[src/rtl/serial_adder.sv]
// rtl/serial_adder.sv - bit-serial adder feeding one full-adder cell, LSB first; optional ovf via SERIAL_ADDER_OVF_EN
module serial_adder #(
    parameter int WIDTH = 8
) (
    input  logic             clk,
    input  logic             rst,
    input  logic             in_valid,
    output logic             in_ready,
    input  logic [WIDTH-1:0] op_a,
    input  logic [WIDTH-1:0] op_b,
    input  logic             cin,
    output logic             out_valid,
    input  logic             out_ready,
    output logic [WIDTH-1:0] sum,
    output logic             cout,
`ifdef SERIAL_ADDER_OVF_EN
    output logic             ovf,
`endif
    output logic             busy
);

    localparam int CW = $clog2(WIDTH);

    typedef enum logic [1:0] {
        S_IDLE,
        S_ADD,
        S_DONE
    } state_t;

    state_t            state;
    state_t            state_next;
    logic [WIDTH-1:0]  a_sh;
    logic [WIDTH-1:0]  b_sh;
    logic              carry;
    logic [CW-1:0]     cnt;
    logic              last;
    logic              fa_a;
    logic              fa_b;
    logic              fa_s;
    logic              fa_co;
    logic              accept;

    // The single full-adder cell sees one bit pair per ADD cycle.
    assign fa_a  = a_sh[0];
    assign fa_b  = b_sh[0];
    assign fa_s  = fa_a ^ fa_b ^ carry;
    assign fa_co = (fa_a & fa_b) | (fa_a & carry) | (fa_b & carry);

    assign last   = (cnt == CW'(WIDTH - 1));
    assign accept = (state == S_IDLE) && in_valid;

    always_ff @(posedge clk or posedge rst) begin
        if (rst) begin
            state <= S_IDLE;
        end else begin
            state <= state_next;
        end
    end

    always_comb begin
        state_next = state;
        in_ready   = 1'b0;
        out_valid  = 1'b0;
        busy       = 1'b0;
        case (state)
            S_IDLE: begin
                in_ready = 1'b1;
                if (in_valid) begin
                    state_next = S_ADD;
                end
            end
            S_ADD: begin
                busy = 1'b1;
                if (last) begin
                    state_next = S_DONE;
                end
            end
            S_DONE: begin
                busy      = 1'b1;
                out_valid = 1'b1;
                if (out_ready) begin
                    state_next = S_IDLE;
                end
            end
            default: begin
                state_next = S_IDLE;
            end
        endcase
    end

    always_ff @(posedge clk or posedge rst) begin
        if (rst) begin
            a_sh  <= '0;
            b_sh  <= '0;
            carry <= 1'b0;
            cnt   <= '0;
            sum   <= '0;
            cout  <= 1'b0;
`ifdef SERIAL_ADDER_OVF_EN
            ovf   <= 1'b0;
`endif
        end else if (accept) begin
            a_sh  <= op_a;
            b_sh  <= op_b;
            carry <= cin;
            cnt   <= '0;
        end else if (state == S_ADD) begin
            a_sh  <= a_sh >> 1;
            b_sh  <= b_sh >> 1;
            sum   <= {fa_s, sum[WIDTH-1:1]};
            carry <= fa_co;
            // Counter parks at WIDTH-1 on the final step instead of wrapping.
            if (last) begin
                cout <= fa_co;
`ifdef SERIAL_ADDER_OVF_EN
                ovf  <= carry ^ fa_co;
`endif
            end else begin
                cnt <= cnt + 1'b1;
            end
        end
    end

endmodule

[config.mk]
export PLATFORM = ihp-sg13g2
export DESIGN_NAME = serial_adder
export DESIGN_NICKNAME = d
export VERILOG_FILES = /design/src/rtl/serial_adder.sv
export SDC_FILE = /design/constraint.sdc
export NUM_CORES = 1
export LEC_CHECK = 0
export ABC_CLOCK_PERIOD_IN_PS = 1010
export BUFFER_PORTS_ARGS = -buffer_cell sg13g2_buf_2
export CAP_MARGIN = 15
export CELL_PAD_IN_SITES_DETAIL_PLACEMENT = 0
export CELL_PAD_IN_SITES_GLOBAL_PLACEMENT = 2
export CORE_UTILIZATION = 37
export DETAILED_ROUTE_END_ITERATION = 10
export PLACE_DENSITY = 0.87
export SYNTH_ARGS = -nofsm -noshare
export SYNTH_HDL_FRONTEND = slang
export SYNTH_SLANG_ARGS = --single-unit
[constraint.sdc]
create_clock -name clk -period 1.01 [get_ports clk]
set_clock_uncertainty 0.05 [all_clocks]
set_input_delay 0.0505 -clock clk [delete_from_list [all_inputs] [get_ports clk]]
set_output_delay 0.0505 -clock clk [all_outputs]
set_load 0.02 [all_outputs]
[ihp-sg13g2_excerpts/config.mk]
# Excerpt of ihp-sg13g2/config.mk
# A value set with ?= is a default, which the design's own settings replace.
export DONT_USE_CELLS += \
sg13g2_lgcp_1 \
sg13g2_sighold \
sg13g2_slgcp_1 \
sg13g2_dfrbp_2
export IO_PLACER_V ?= Metal2
export IO_PLACER_H ?= Metal3
export CORE_MARGIN ?= 17.5
export PLACE_DENSITY ?= 0.65
export MIN_ROUTING_LAYER    ?= Metal2
export MAX_ROUTING_LAYER    ?= Metal5
[ihp-sg13g2_excerpts/tech.lef]
# Excerpt of ihp-sg13g2/lef/sg13g2_tech.lef
LAYER Metal1
  TYPE ROUTING ;
  DIRECTION HORIZONTAL ;
  PITCH 0.42 ;
  WIDTH 0.16 ;
END Metal1
LAYER Metal2
  TYPE ROUTING ;
  DIRECTION VERTICAL ;
  PITCH 0.48 ;
  WIDTH 0.20 ;
END Metal2
LAYER Metal3
  TYPE ROUTING ;
  DIRECTION HORIZONTAL ;
  PITCH 0.42 ;
  WIDTH 0.20 ;
END Metal3
LAYER Metal4
  TYPE ROUTING ;
  DIRECTION VERTICAL ;
  PITCH 0.48 ;
  WIDTH 0.20 ;
END Metal4
LAYER Metal5
  TYPE ROUTING ;
  DIRECTION HORIZONTAL ;
  PITCH 0.42 ;
  WIDTH 0.20 ;
END Metal5
# Excerpt of ihp-sg13g2/lef/sg13g2_stdcell.lef
SITE CoreSite
  CLASS CORE ;
  SIZE 0.48 BY 3.78 ;
END CoreSite
[ihp-sg13g2_excerpts/setRC.tcl]
# Excerpt of ihp-sg13g2/setRC.tcl
# Resistance in kohm and capacitance in pF, per um of wire. Final timing uses extracted values instead.
set_layer_rc -layer Metal2 -resistance 2.53519E-03 -capacitance 1.69121E-04
set_layer_rc -layer Metal3 -resistance 1.54329E-03 -capacitance 1.82832E-04
set_layer_rc -layer Metal4 -resistance 6.31424E-04 -capacitance 1.66454E-04
set_layer_rc -layer Metal5 -resistance 6.84051E-04 -capacitance 8.57431E-05
set_wire_rc -signal -resistance 2.07259E-03 -capacitance 1.73072E-04
set_wire_rc -clock -resistance 2.48603E-03 -capacitance 1.44812E-04
[ihp-sg13g2_excerpts/cells.lib]
/* Excerpt of the cell library that the flow read, with its values unchanged. Cells: for some kinds
   of gate, the type with the most total area after synthesis of the first run. It also covers part
   of the worst setup path after synthesis of the first run. Some of that path's arcs have their
   delay table, in full. Further tables are examples, with their first few index points only.
   Everything else is left out. */
/* ihp-sg13g2/lib/sg13g2_stdcell_typ_1p20V_25C.lib */
library (sg13g2_stdcell_typ_1p20V_25C) {
  delay_model : table_lookup;
  capacitive_load_unit (1,pf);
  leakage_power_unit : "1pW";
  time_unit : "1ns";
  voltage_unit : "1V";
  input_threshold_pct_fall : 50;
  input_threshold_pct_rise : 50;
  nom_temperature : 25;
  nom_voltage : 1.2;
  output_threshold_pct_fall : 50;
  output_threshold_pct_rise : 50;
  slew_lower_threshold_pct_fall : 20;
  slew_lower_threshold_pct_rise : 20;
  slew_upper_threshold_pct_fall : 80;
  slew_upper_threshold_pct_rise : 80;
  operating_conditions (sg13g2_stdcell_typ_1p20V_25C) {
    process : 1;
    temperature : 25;
    voltage : 1.2;
  }
  power_lut_template (POWER_7x7ds1) {
    variable_1 : input_transition_time;
    variable_2 : total_output_net_capacitance;
  }
  lu_table_template (TIMING_DELAY_7x7ds1) {
    variable_1 : input_net_transition;
    variable_2 : total_output_net_capacitance;
  }
  power_lut_template (passive_POWER_7x1ds1) {
    variable_1 : input_transition_time;
  }
  cell (sg13g2_a22oi_1) {
    area : 10.8486;
    cell_leakage_power : 138.865;
    pin (Y) {
      direction : "output";
      function : "!((A1*A2)+(B1*B2))";
    }
    pin (A1) {
      direction : "input";
      capacitance : 0.00310361;
    }
    pin (A2) {
      direction : "input";
      capacitance : 0.00309569;
    }
    pin (B1) {
      direction : "input";
      capacitance : 0.00303787;
    }
    pin (B2) {
      direction : "input";
      capacitance : 0.00301539;
    }
  }
  cell (sg13g2_buf_2) {
    area : 9.072;
    pin (X) {
      direction : "output";
      function : "A";
      timing () {
        related_pin : "A";
        timing_sense : positive_unate;
        timing_type : combinational;
        cell_fall (TIMING_DELAY_7x7ds1) {
          index_1 ("0.0186, 0.0966, 0.174, 0.3294, 0.6408, 1.263, 2.5074");
          index_2 ("0.001, 0.0468, 0.078, 0.1296, 0.216, 0.36, 0.6");
          values ( \
            "0.0610477, 0.122568, 0.157706, 0.215185, 0.311077, 0.470558, 0.736255", \
            "0.0973287, 0.160149, 0.195372, 0.252816, 0.348678, 0.508213, 0.773823", \
            "0.121182, 0.185907, 0.221283, 0.278717, 0.374545, 0.533945, 0.799671", \
            "0.154834, 0.224317, 0.259635, 0.317004, 0.4127, 0.572011, 0.837483", \
            "0.200369, 0.278554, 0.314848, 0.371552, 0.466412, 0.625818, 0.890958", \
            "0.25536, 0.348347, 0.386094, 0.442896, 0.537948, 0.696205, 0.961124", \
            "0.323575, 0.436744, 0.478766, 0.539276, 0.635419, 0.794093, 1.05872" \
          );
        }
      }
    }
    pin (A) {
      direction : "input";
      capacitance : 0.00261926;
    }
  }
  cell (sg13g2_buf_8) {
    area : 23.5872;
    cell_leakage_power : 692.69;
    pin (X) {
      direction : "output";
      function : "A";
    }
    pin (A) {
      direction : "input";
      capacitance : 0.00856578;
    }
  }
  cell (sg13g2_dfrbpq_1) {
    area : 48.9888;
    cell_leakage_power : 510.516;
    pin (Q) {
      direction : "output";
      function : "IQ";
    }
    pin (CLK) {
      direction : "input";
      capacitance : 0.00276968;
      internal_power () {
        rise_power (passive_POWER_7x1ds1) {
          index_1 ("0.0186, 0.0966");
          values ( \
            "0.0110468, 0.0106605" \
          );
        }
      }
    }
    pin (D) {
      direction : "input";
      capacitance : 0.00141962;
    }
    pin (RESET_B) {
      direction : "input";
      capacitance : 0.00508666;
    }
    ff (IQ,IQN) {
      clear : "RESET_B'";
      clocked_on : "CLK";
      next_state : "D";
    }
  }
  cell (sg13g2_mux2_1) {
    area : 18.144;
    cell_leakage_power : 246.339;
    pin (X) {
      direction : "output";
      function : "(!S*A0)+(S*A1)";
    }
    pin (A0) {
      direction : "input";
      capacitance : 0.00278055;
    }
    pin (A1) {
      direction : "input";
      capacitance : 0.00288461;
    }
    pin (S) {
      direction : "input";
      capacitance : 0.00505031;
    }
  }
  cell (sg13g2_nand3_1) {
    area : 9.072;
    pin (Y) {
      direction : "output";
      function : "!(A*B*C)";
      timing () {
        related_pin : "C";
        timing_sense : negative_unate;
        timing_type : combinational;
        cell_fall (TIMING_DELAY_7x7ds1) {
          index_1 ("0.0186, 0.0966, 0.174, 0.3294, 0.6408, 1.263, 2.5074");
          index_2 ("0.001, 0.0234, 0.039, 0.0648, 0.108, 0.18, 0.3");
          values ( \
            "0.0571511, 0.192513, 0.285443, 0.439264, 0.696317, 1.12471, 1.839", \
            "0.0828929, 0.223763, 0.317191, 0.471129, 0.728545, 1.15743, 1.87152", \
            "0.099889, 0.250183, 0.344842, 0.499122, 0.756678, 1.18554, 1.8998", \
            "0.123249, 0.295429, 0.395541, 0.55316, 0.811579, 1.24064, 1.95658", \
            "0.153729, 0.37037, 0.482429, 0.65214, 0.919915, 1.35218, 2.06685", \
            "0.191117, 0.4857, 0.621321, 0.817591, 1.11162, 1.56554, 2.29138", \
            "0.248953, 0.650458, 0.832689, 1.07665, 1.42319, 1.93123, 2.70611" \
          );
        }
      }
    }
    pin (A) {
      direction : "input";
      capacitance : 0.00287977;
    }
    pin (B) {
      direction : "input";
      capacitance : 0.00300949;
    }
    pin (C) {
      direction : "input";
      capacitance : 0.00297917;
    }
  }
  cell (sg13g2_o21ai_1) {
    area : 9.072;
    cell_leakage_power : 126.64;
    pin (Y) {
      direction : "output";
      function : "!((A1+A2)*B1)";
      internal_power () {
        related_pin : "B1";
        rise_power (POWER_7x7ds1) {
          index_1 ("0.0186, 0.0966");
          index_2 ("0.001, 0.0234");
          values ( \
            "0.00172614, 0.00224959", \
            "0.00156982, 0.00200902" \
          );
        }
      }
    }
    pin (A1) {
      direction : "input";
      capacitance : 0.00337155;
    }
    pin (A2) {
      direction : "input";
      capacitance : 0.0033406;
    }
    pin (B1) {
      direction : "input";
      capacitance : 0.00320963;
    }
  }
}
# Yosys cells after proc, flatten, opt, wreduce, memory -nomap -nowiden
# Index checks and enable logic that the tools add are counted.
# totals
wordCells,47
ram_bits,0
output_inout_bits,12
register_bits,31
inputBits,21
latchBits,0
mem_bits_ro,0
n_memories,0
# op_classes
mux,16
order_cmp,0
n_reduce_logical,8
n_addsub,1
shifts,0
eq_ne,7
n_mul,0
n_bitwise,8
div,0
# ops
op,n
$mux W8,4
$mux W3,3
$mux W2,3
$ne A2 B2 Y1 const B,3
$pmux W2 S3,1
$reduce_and A3 Y1,2
$mux W1,5
$reduce_and A2 Y1,2
$add A3 B1 Y3 const B,1
$and A1 B1 Y1,3
$eq A3 B3 Y1 const B,1
$eq A2 B1 Y1 const B,1
$eq A2 B2 Y1 const B,1
$logic_not A2 Y1,1
$ne A2 B1 Y1 const B,1
$or A1 B1 Y1,2
$reduce_bool A2 Y1,1
$reduce_or A2 Y1,1
$xor A1 B1 Y1,2
$logic_and A1 B1 Y1,1
$not A1 Y1,1

# Depth between registers and ports, before layout
# Gate-level depths: netlist of the first run.
# depth
depth_word,5
depth_mapped,5
mapped_depth_nobuf,3

# Least setup slack after synthesis of the first run
# Ideal clock, no wire load.
# synth_path
path_kind,flip-flop to flip-flop
from,register state[1]
to,register a_sh[7]
stages_incl_launch_ff,5
setup_ns,0.118
setup_slack_ns,0.198
path_buffers,1
synth_period_minus_slack_ns,0.812
required_time_ns,0.842
t_arrival_ns,0.644
cell_sequence,dfrbpq_1 > buf_2 > nor2_1 > nand3_1 > nand2_1
# synth_between
elab_chain_cells,3
elab_cells_between_ends,5
cone_classes,eq/ne (1); mux (1); reduce/logical (3)
# synth_lines
item,line_no,rtl
"start, declared",30,state_t state;
"start signal, assigned",56,state <= state_next;
$logic_not A2 Y1,50,assign accept = (state == S_IDLE) && in_valid;
$logic_and A1 B1 Y1,50,
$mux W8 or $reduce_bool A2 Y1 (tied branches),--,
"end signal, assigned",103,a_sh <= op_a;
"end signal, assigned",108,a_sh <= a_sh >> 1;
"end, declared",32,logic [WIDTH-1:0] a_sh;
# Several ways; a longest one is shown, not always the timed one.
# A chain may end at the register's enable or synchronous reset.

# Worst setup path in the final report of the first run
# layout_path
from,register state[0]
to,output busy
# layout_between
elab_chain_cells,3
elab_cells_between_ends,4
cone_classes,eq/ne (2); mux (1); reduce/logical (1)
# layout_lines
item,line_no,rtl
$eq A2 B1 Y1 or $eq A2 B2 Y1 (tied branches),65,case (state)
$reduce_or A2 Y1 (no line) (*),--,
$mux W1 (*),65,
"end, declared",19,output logic busy
# Every way passes the cells marked *; elsewhere a longest branch is shown, timed or not.

# Use of the excerpt's cells after synthesis of the first run
# synth_cells_by_type
cell_type,n,total_area_um2
dfrbpq_1,31,1518.7
o21ai_1,38,344.7
mux2_1,10,181.4
a22oi_1,15,162.7
buf_8,4,94.3
buf_2,5,45.4
nand3_1,2,18.1
other types (14),36,306.6
all cells,141,2672.0

# Slew, load and delay along the worst setup path after synthesis of the first run
# Ideal clock, no wire load.
# synth_launch
path_kind,flip-flop to flip-flop
launch_clock_arrival_ns,0.0000
# synth_path_arcs
cell_type,pins,edges,input_slew_ns,fanout,output_load_pF,arc_delay_ns,t_out_ns
dfrbpq_1,CLK to Q,rise to fall,0.0000,4,0.0125,0.1735,0.1735
buf_2,A to X,fall to fall,0.0475,10,0.0280,0.1111,0.2846
nor2_1,B to Y,fall to rise,0.0554,3,0.0262,0.2007,0.4853
nand3_1,C to Y,rise to fall,0.2306,1,0.0028,0.1214,0.6067
nand2_1,A to Y,fall to rise,0.0670,1,0.0014,0.0372,0.6439
# synth_capture
t_arrival_ns,0.6439
required_time_ns,0.8422
setup_slack_ns,0.1983

==> results of run 1 <==
per-layer routing:
metal   track usage  vias to the layer above
Metal1            -                      668
Metal2       0.1348                      568
Metal4            0                        0
Metal3      0.07673                       20
Metal5            0                        -
synthesized netlist by cell type:
library cell,instances
o21ai_1,38
dfrbpq_1,31
nor2b_1,1
and3_2,1
inv_1,8
nor2b_2,2
nand2_2,1
nand3_1,2
nor2_2,1
mux2_1,10
nor3_1,2
a22oi_1,15
nand2_1,6
buf_2,5
xnor2_1,2
buf_8,4
buf_1,1
and2_1,1
a21oi_1,5
nor2_1,2
nand2b_1,3
cells by family after synthesis:
family          Yosys count
flops                    31
mux                      10
xor+xnor                  2
buf+inv                  18
compound gates           58
simple gates             22
metrics by stage:
| stage | TNS [ps] | worst slack [ps] | std cells |
|---|---|---|---|
| floorplan | 0 | 165.5 | 141 |
| global placement | 0 | 87.59 | 182 |
| detailed placement | 0 | 36.88 | 182 |
| CTS | 0 | 10.82 | 210 |
| global route | -1.672 | -1.672 | 212 |
| finish | 0 | 46.41 | 212 |
critical path: stages (launching register included):
cell and delay, ps:
dfrbpq_2 220, buf_4 120, inv_1 50, nand2_1 70, nand2_1 70, buf_2 110
path summary, 6_finish.rpt:
check	start	depth (start not counted)	end
max	state[0]	5	busy
min	rst	2	sum[0]
max reg2reg	state[0]	4	cout
min reg2reg	b_sh[1]	2	b_sh[1]
max in group asynchronous	rst	4	b_sh[5]
min in group clk	cin	4	carry
power by group through the flow:
stage / logic [mW] / registers [mW] / clock network [mW]
final: 1.50 / 2.68 / 0.619
after global routing: 1.66 / 2.74 / 0.694
after CTS: 1.47 / 2.69 / 0.639
after detailed placement: 1.42 / 2.71 / 0
after global placement: 1.39 / 2.68 / 0
after floorplan: 1.07 / 2.71 / 0
flip-flops by register name, indices dropped and copies added (netlist names):
| signal | cells |
|---|---|
| a_sh | 8 |
| carry | 1 |
| cnt | 3 |
| b_sh | 8 |
| cout | 1 |
| sum | 8 |
| state | 2 |
area by class of cell:
type	count	area, um2
clock inverters	1	5.443
fillers	431	3594
multi-input cells	92	967.1
flip-flops and latches	31	1520
repair buffers	71	763.9
inverters	8	43.55
clock buffers	9	130.6
what timing repair did:
action / in CTS / in global routing
gates resized for setup: 2 / 5
setup buffers: 0 / 2
endpoints found under the hold margin: 17 / 0
hold buffers: 18 / 0
setup endpoints to repair: 2 / 8
==> impl_metrics.py, run 1 <==
metrics = {
    "sta": {
        "drv_fanout": 0,
        "post-route-period-util": 0.9541,
        "setup_viol": 0,
        "hold_ws_ps": 8.604,
        "fmax_ghz": 1.038,
        "tightest_slew_ps": 225.1,
        "hold_violations": 0,
        "slew_viol_final": 0,
        "slew_headroom": 0.9102,
        "final.min_clock_period_ps": 963.6,
    },
    "pwr": {
        "p_per_area_nw_per_um2": 1399,
        "combPwrFrac": 0.312,
        "switching_share": 0.2723,
        "finalPower_mw": 4.800,
        "power.internal_mw": 3.493,
        "p_leak_nw": 242.8,
        "seqPwrFrac": 0.559,
        "peakVddDrop_uv": 9846,
        "power_switching_mw": 1.307,
        "pwr-share-clk": 0.129,
    },
    "drt": {
        "top_layer": "Metal4",
        "drt_pass1_iterations": 4,
        "wl_per_cell_um": 22.95,
        "viasPerCell": 5.925,
        "wl_metal2_um": 2728,
        "drcViolationCount": 0,
        "ant_nets": 0,
        "dr.first_iter.drc_count": 62,
        "wl_metal4_um": 63,
        "wl_metal3_um": 2073,
        "wl_um": 4865,
        "num_vias": 1256,
    },
    "synthesis": {
        "synth_cells": 141,
        "yosysUniqueCellTypes": 21,
        "synth-simple-area-share": 0.07469,
        "seq_area_frac_synth": 0.5683,
        "synth_fp_nets": 162,
        "synth_top_area_frac": 0.5683,
        "synth_warnings": 1,
        "synth_area_leader_cell": "dfrbpq_1",
        "synth_area_um2": 2673,
        "synth.mux.area_fraction": 0.06790,
        "synth_comb_area_leader": "compound AO/OA/AOI/OAI gates",
        "synth-compound-area-share": 0.2069,
        "avgSynthCellArea_um2": 18.95,
        "synthTopCellsByArea": "dfrbpq_1 (57%), o21ai_1 (13%), mux2_1 (6.8%)",
        "synth_seq_cells": 31,
        "synth_xor_area_frac": 0.01086,
    },
    "global_route": {
        "grt_first_pass_wirelength_um": 8020,
        "grt_pass1_vias": 1318,
        "antenna_found_initial": 0,
        "overflow": 0,
        "grt_max_degree": 9,
        "grt_use_total": 0.05111,
    },
    "die": {
        "die_w_um": 120.0,
        "fp.dieH_um": 120.0,
        "start_util": 0.3804,
        "core_um2": 7025,
        "fp-row-count": 22,
        "num_tap_cells": 0,
        "ios": 33,
        "die_area_um2": 14400,
    },
    "worst_setup_path": {
        "reg2reg_slack_ps": 70,
        "critPathRequiredTime_ps": 910,
        "setup.worst_path.start_class": "register",
        "critical_path.max_fanout": 7,
        "end_kind": "output port",
        "arrival_ps": 860,
        "worstSetupPathType": "reg2out",
    },
    "outcome": {
        "outcome": "complete, no violations",
    },
    "placed_design": {
        "dp_hpwl_um": 3634,
        "place.port_buffers": 32,
        "place_congestion": 0.4973,
        "post_dp_cell_area_um2": 2968,
    },
    "cts": {
        "cts_tree": "built",
        "htreeDepth": 3,
        "clk_latency_ps": 230,
        "root_buffer": "buf_4",
        "clk_pin_slew_ps": 40,
        "cts_buffer_depth": 2,
        "cts_made_buffers": 9,
        "cts_num_sinks": 31,
    },
    "finish": {
        "fin_util": 0.4884,
        "num-nets-final": 234,
        "syn_to_final_growth_pct": 28.38,
        "drive_gt1_frac": 0.2689,
        "mostFrequentLayoutCells": "buf_2 (39), o21ai_1 (38), dfrbpq_1 (30)",
        "n_antenna_cell": 0,
        "fin_area_um2": 3431,
        "final_common_cell": "buf_2",
    },
    "worst_hold_path": {
        "worst_hold_path_type": "in2async",
    },
    "run": {
        "maxCapViolCount": 0,
    },
}
Note: power is estimated with default switching activity, not from simulation.
==> run 2: changes to the inputs <==
Settings changed: REMOVE_ABC_BUFFERS set to 1.
==> run 2 against run 1 <==
  * Die area unchanged
  * Worst hold slack better by 39 ps
  * Fmax up 3.1%
  * First-iteration DRC count shrank 24%
  * Cell count grew 0.47%
  * Utilization is 0.46 points higher
  * Sequential share of layout area down 0.42 points
  * Non-clock buffer count is 1 higher
  * Critical endpoint is now a_sh[5]
  * Largest power group unchanged
  * Highest routed layer unchanged
==> impl_metrics.py, run 2 (synthesis gave the netlist of run 1 again) <==
metrics = {
    "cts": {
        "cts_num_sinks": 31,
        "cts_buffer_depth": 2,
        "root_buffer": "buf_4",
        "clk_latency_ps": 220,
        "cts_made_buffers": 9,
        "htreeDepth": 3,
        "cts_tree": "built",
        "clk_pin_slew_ps": 40,
    },
    "finish": {
        "fillers": 411,
        "num-nets-final": 235,
        "drive_gt1_frac": 0.2723,
        "n_antenna_cell": 0,
        "final_common_cell": "buf_2",
        "reg_top3": "a_sh (8), b_sh (8), sum (8)",
        "fin_cells": 213,
        "syn_to_final_growth_pct": 29.60,
        "mostFrequentLayoutCells": "buf_2 (39), o21ai_1 (38), dfrbpq_1 (30)",
    },
    "placed_design": {
        "place_congestion": 0.4992,
        "place.port_buffers": 32,
        "dp_hpwl_um": 3650,
        "dp_cells": 182,
    },
    "worst_setup_path": {
        "crit_chain": "dlygate4sd3_1 > buf_2 > nor2b_2 > buf_1 > a22oi_1 > o21ai_1",
        "arrival_ps": 970,
        "setup.worst_path.start_class": "input port",
        "critPathRequiredTime_ps": 1050,
        "end_kind": "register",
        "slowest_delay_ps": 340,
        "critPathSlowestCell": "dlygate4sd3_1",
        "worstSetupPathType": "in2reg",
        "critical_path.max_fanout": 6,
    },
    "drt": {
        "dr.first_iter.drc_count": 47,
        "wl_per_cell_um": 23.70,
        "wl_um": 5049,
        "viasPerCell": 5.859,
        "ant_nets": 0,
        "drcViolationCount": 0,
        "drt_pass1_iterations": 4,
        "num_vias": 1248,
    },
    "sta": {
        "setup_viol": 0,
        "tightest_slew_ps": 223.5,
        "slew_headroom": 0.9109,
        "hold_violations": 0,
        "drv_fanout": 0,
        "slew_viol_final": 0,
        "post-route-period-util": 0.9251,
        "hold_ws_ps": 47.61,
        "fmax_ghz": 1.070,
        "final.min_clock_period_ps": 934.3,
        "fin_tns_setup_ps": 0,
    },
    "pwr": {
        "p_leak_nw": 244.3,
        "peakVddDrop_uv": 7295,
        "finalPower_mw": 4.813,
        "p_per_area_nw_per_um2": 1389,
    },
    "global_route": {
        "grt_use_total": 0.05111,
        "grt_max_degree": 9,
        "grt_pass1_vias": 1310,
        "grt_first_pass_wirelength_um": 7884,
        "overflow": 0,
        "antenna_found_initial": 0,
    },
    "die": {
        "num_tap_cells": 0,
        "ios": 33,
        "fp.dieH_um": 120.0,
        "die_w_um": 120.0,
        "core_um2": 7025,
        "start_util": 0.3804,
        "fp-row-count": 22,
        "die_area_um2": 14400,
    },
    "worst_hold_path": {
        "worst_hold_path_type": "in2reg",
    },
    "outcome": {
        "outcome": "complete, no violations",
    },
    "run": {
        "maxCapViolCount": 0,
    },
}
-- run 2: final cells by class --
| type | instances | area, um2 | area share |
|---|---|---|---|
| inverter | 8 | 43.55 | 0.01257 |
| clock buffer | 9 | 130.6 | 0.03772 |
| timing repair buffer | 72 | 796.5 | 0.2300 |
| sequential | 31 | 1520 | 0.4390 |
| multi-input combinational | 92 | 967.1 | 0.2792 |
| clock inverter | 1 | 5.443 | 0.001572 |
-- run 2: power breakdown --
part | switching, mW | internal [mW]
Clock | 0.286 | 0.328
Sequential | 0.260 | 2.42
Combinational | 0.769 | 0.750
Total | 1.31 | 3.50
-- run 2: path summary, 6_finish.rpt --
path                          start  endpoint  slack (ps)  depth (start not counted)
setup / recovery           in_valid   a_sh[5]          80                          6
hold / removal                  cin     carry          50                          4
setup reg to reg           state[0]   a_sh[2]          90                          4
hold reg to reg             b_sh[2]   b_sh[2]         250                          2
max in group asynchronous       rst   b_sh[3]         500                          4
min in group asynchronous       rst  state[0]         160                          2
-- run 2: critical path: cells and delay by family --
family | cells | cell delay, ps
AND/OR/NAND/NOR | 1 | 180
AO/OA/AOI/OAI | 2 | 160
buffers and inverters | 3 | 580
-- run 2: what timing repair did --
action                     4_1_cts  5_1_grt
setup buffers                    0        3
hold endpoints to repair        17        0
setup endpoints to repair        0        5
hold buffers                    18        0
gates resized for setup          0        3
-- run 2: per-stage QoR --
stage               utilization  worst slack [ps]  instance area [um2]
global placement         0.4277             102.4                 3005
detailed placement       0.4277             53.27                 3005
CTS                      0.4889             11.95                 3435
finish                   0.4930             75.66                 3464
global route             0.4930            -2.690                 3464
floorplan                     -            -148.8                 2526
-- run 2: per-layer routing --
layer / track usage / wire length, um
Metal2: 0.1384 / 2932
Metal3: 0.07395 / 2067
Metal4: 0 / 49
Metal5: 0 / 0
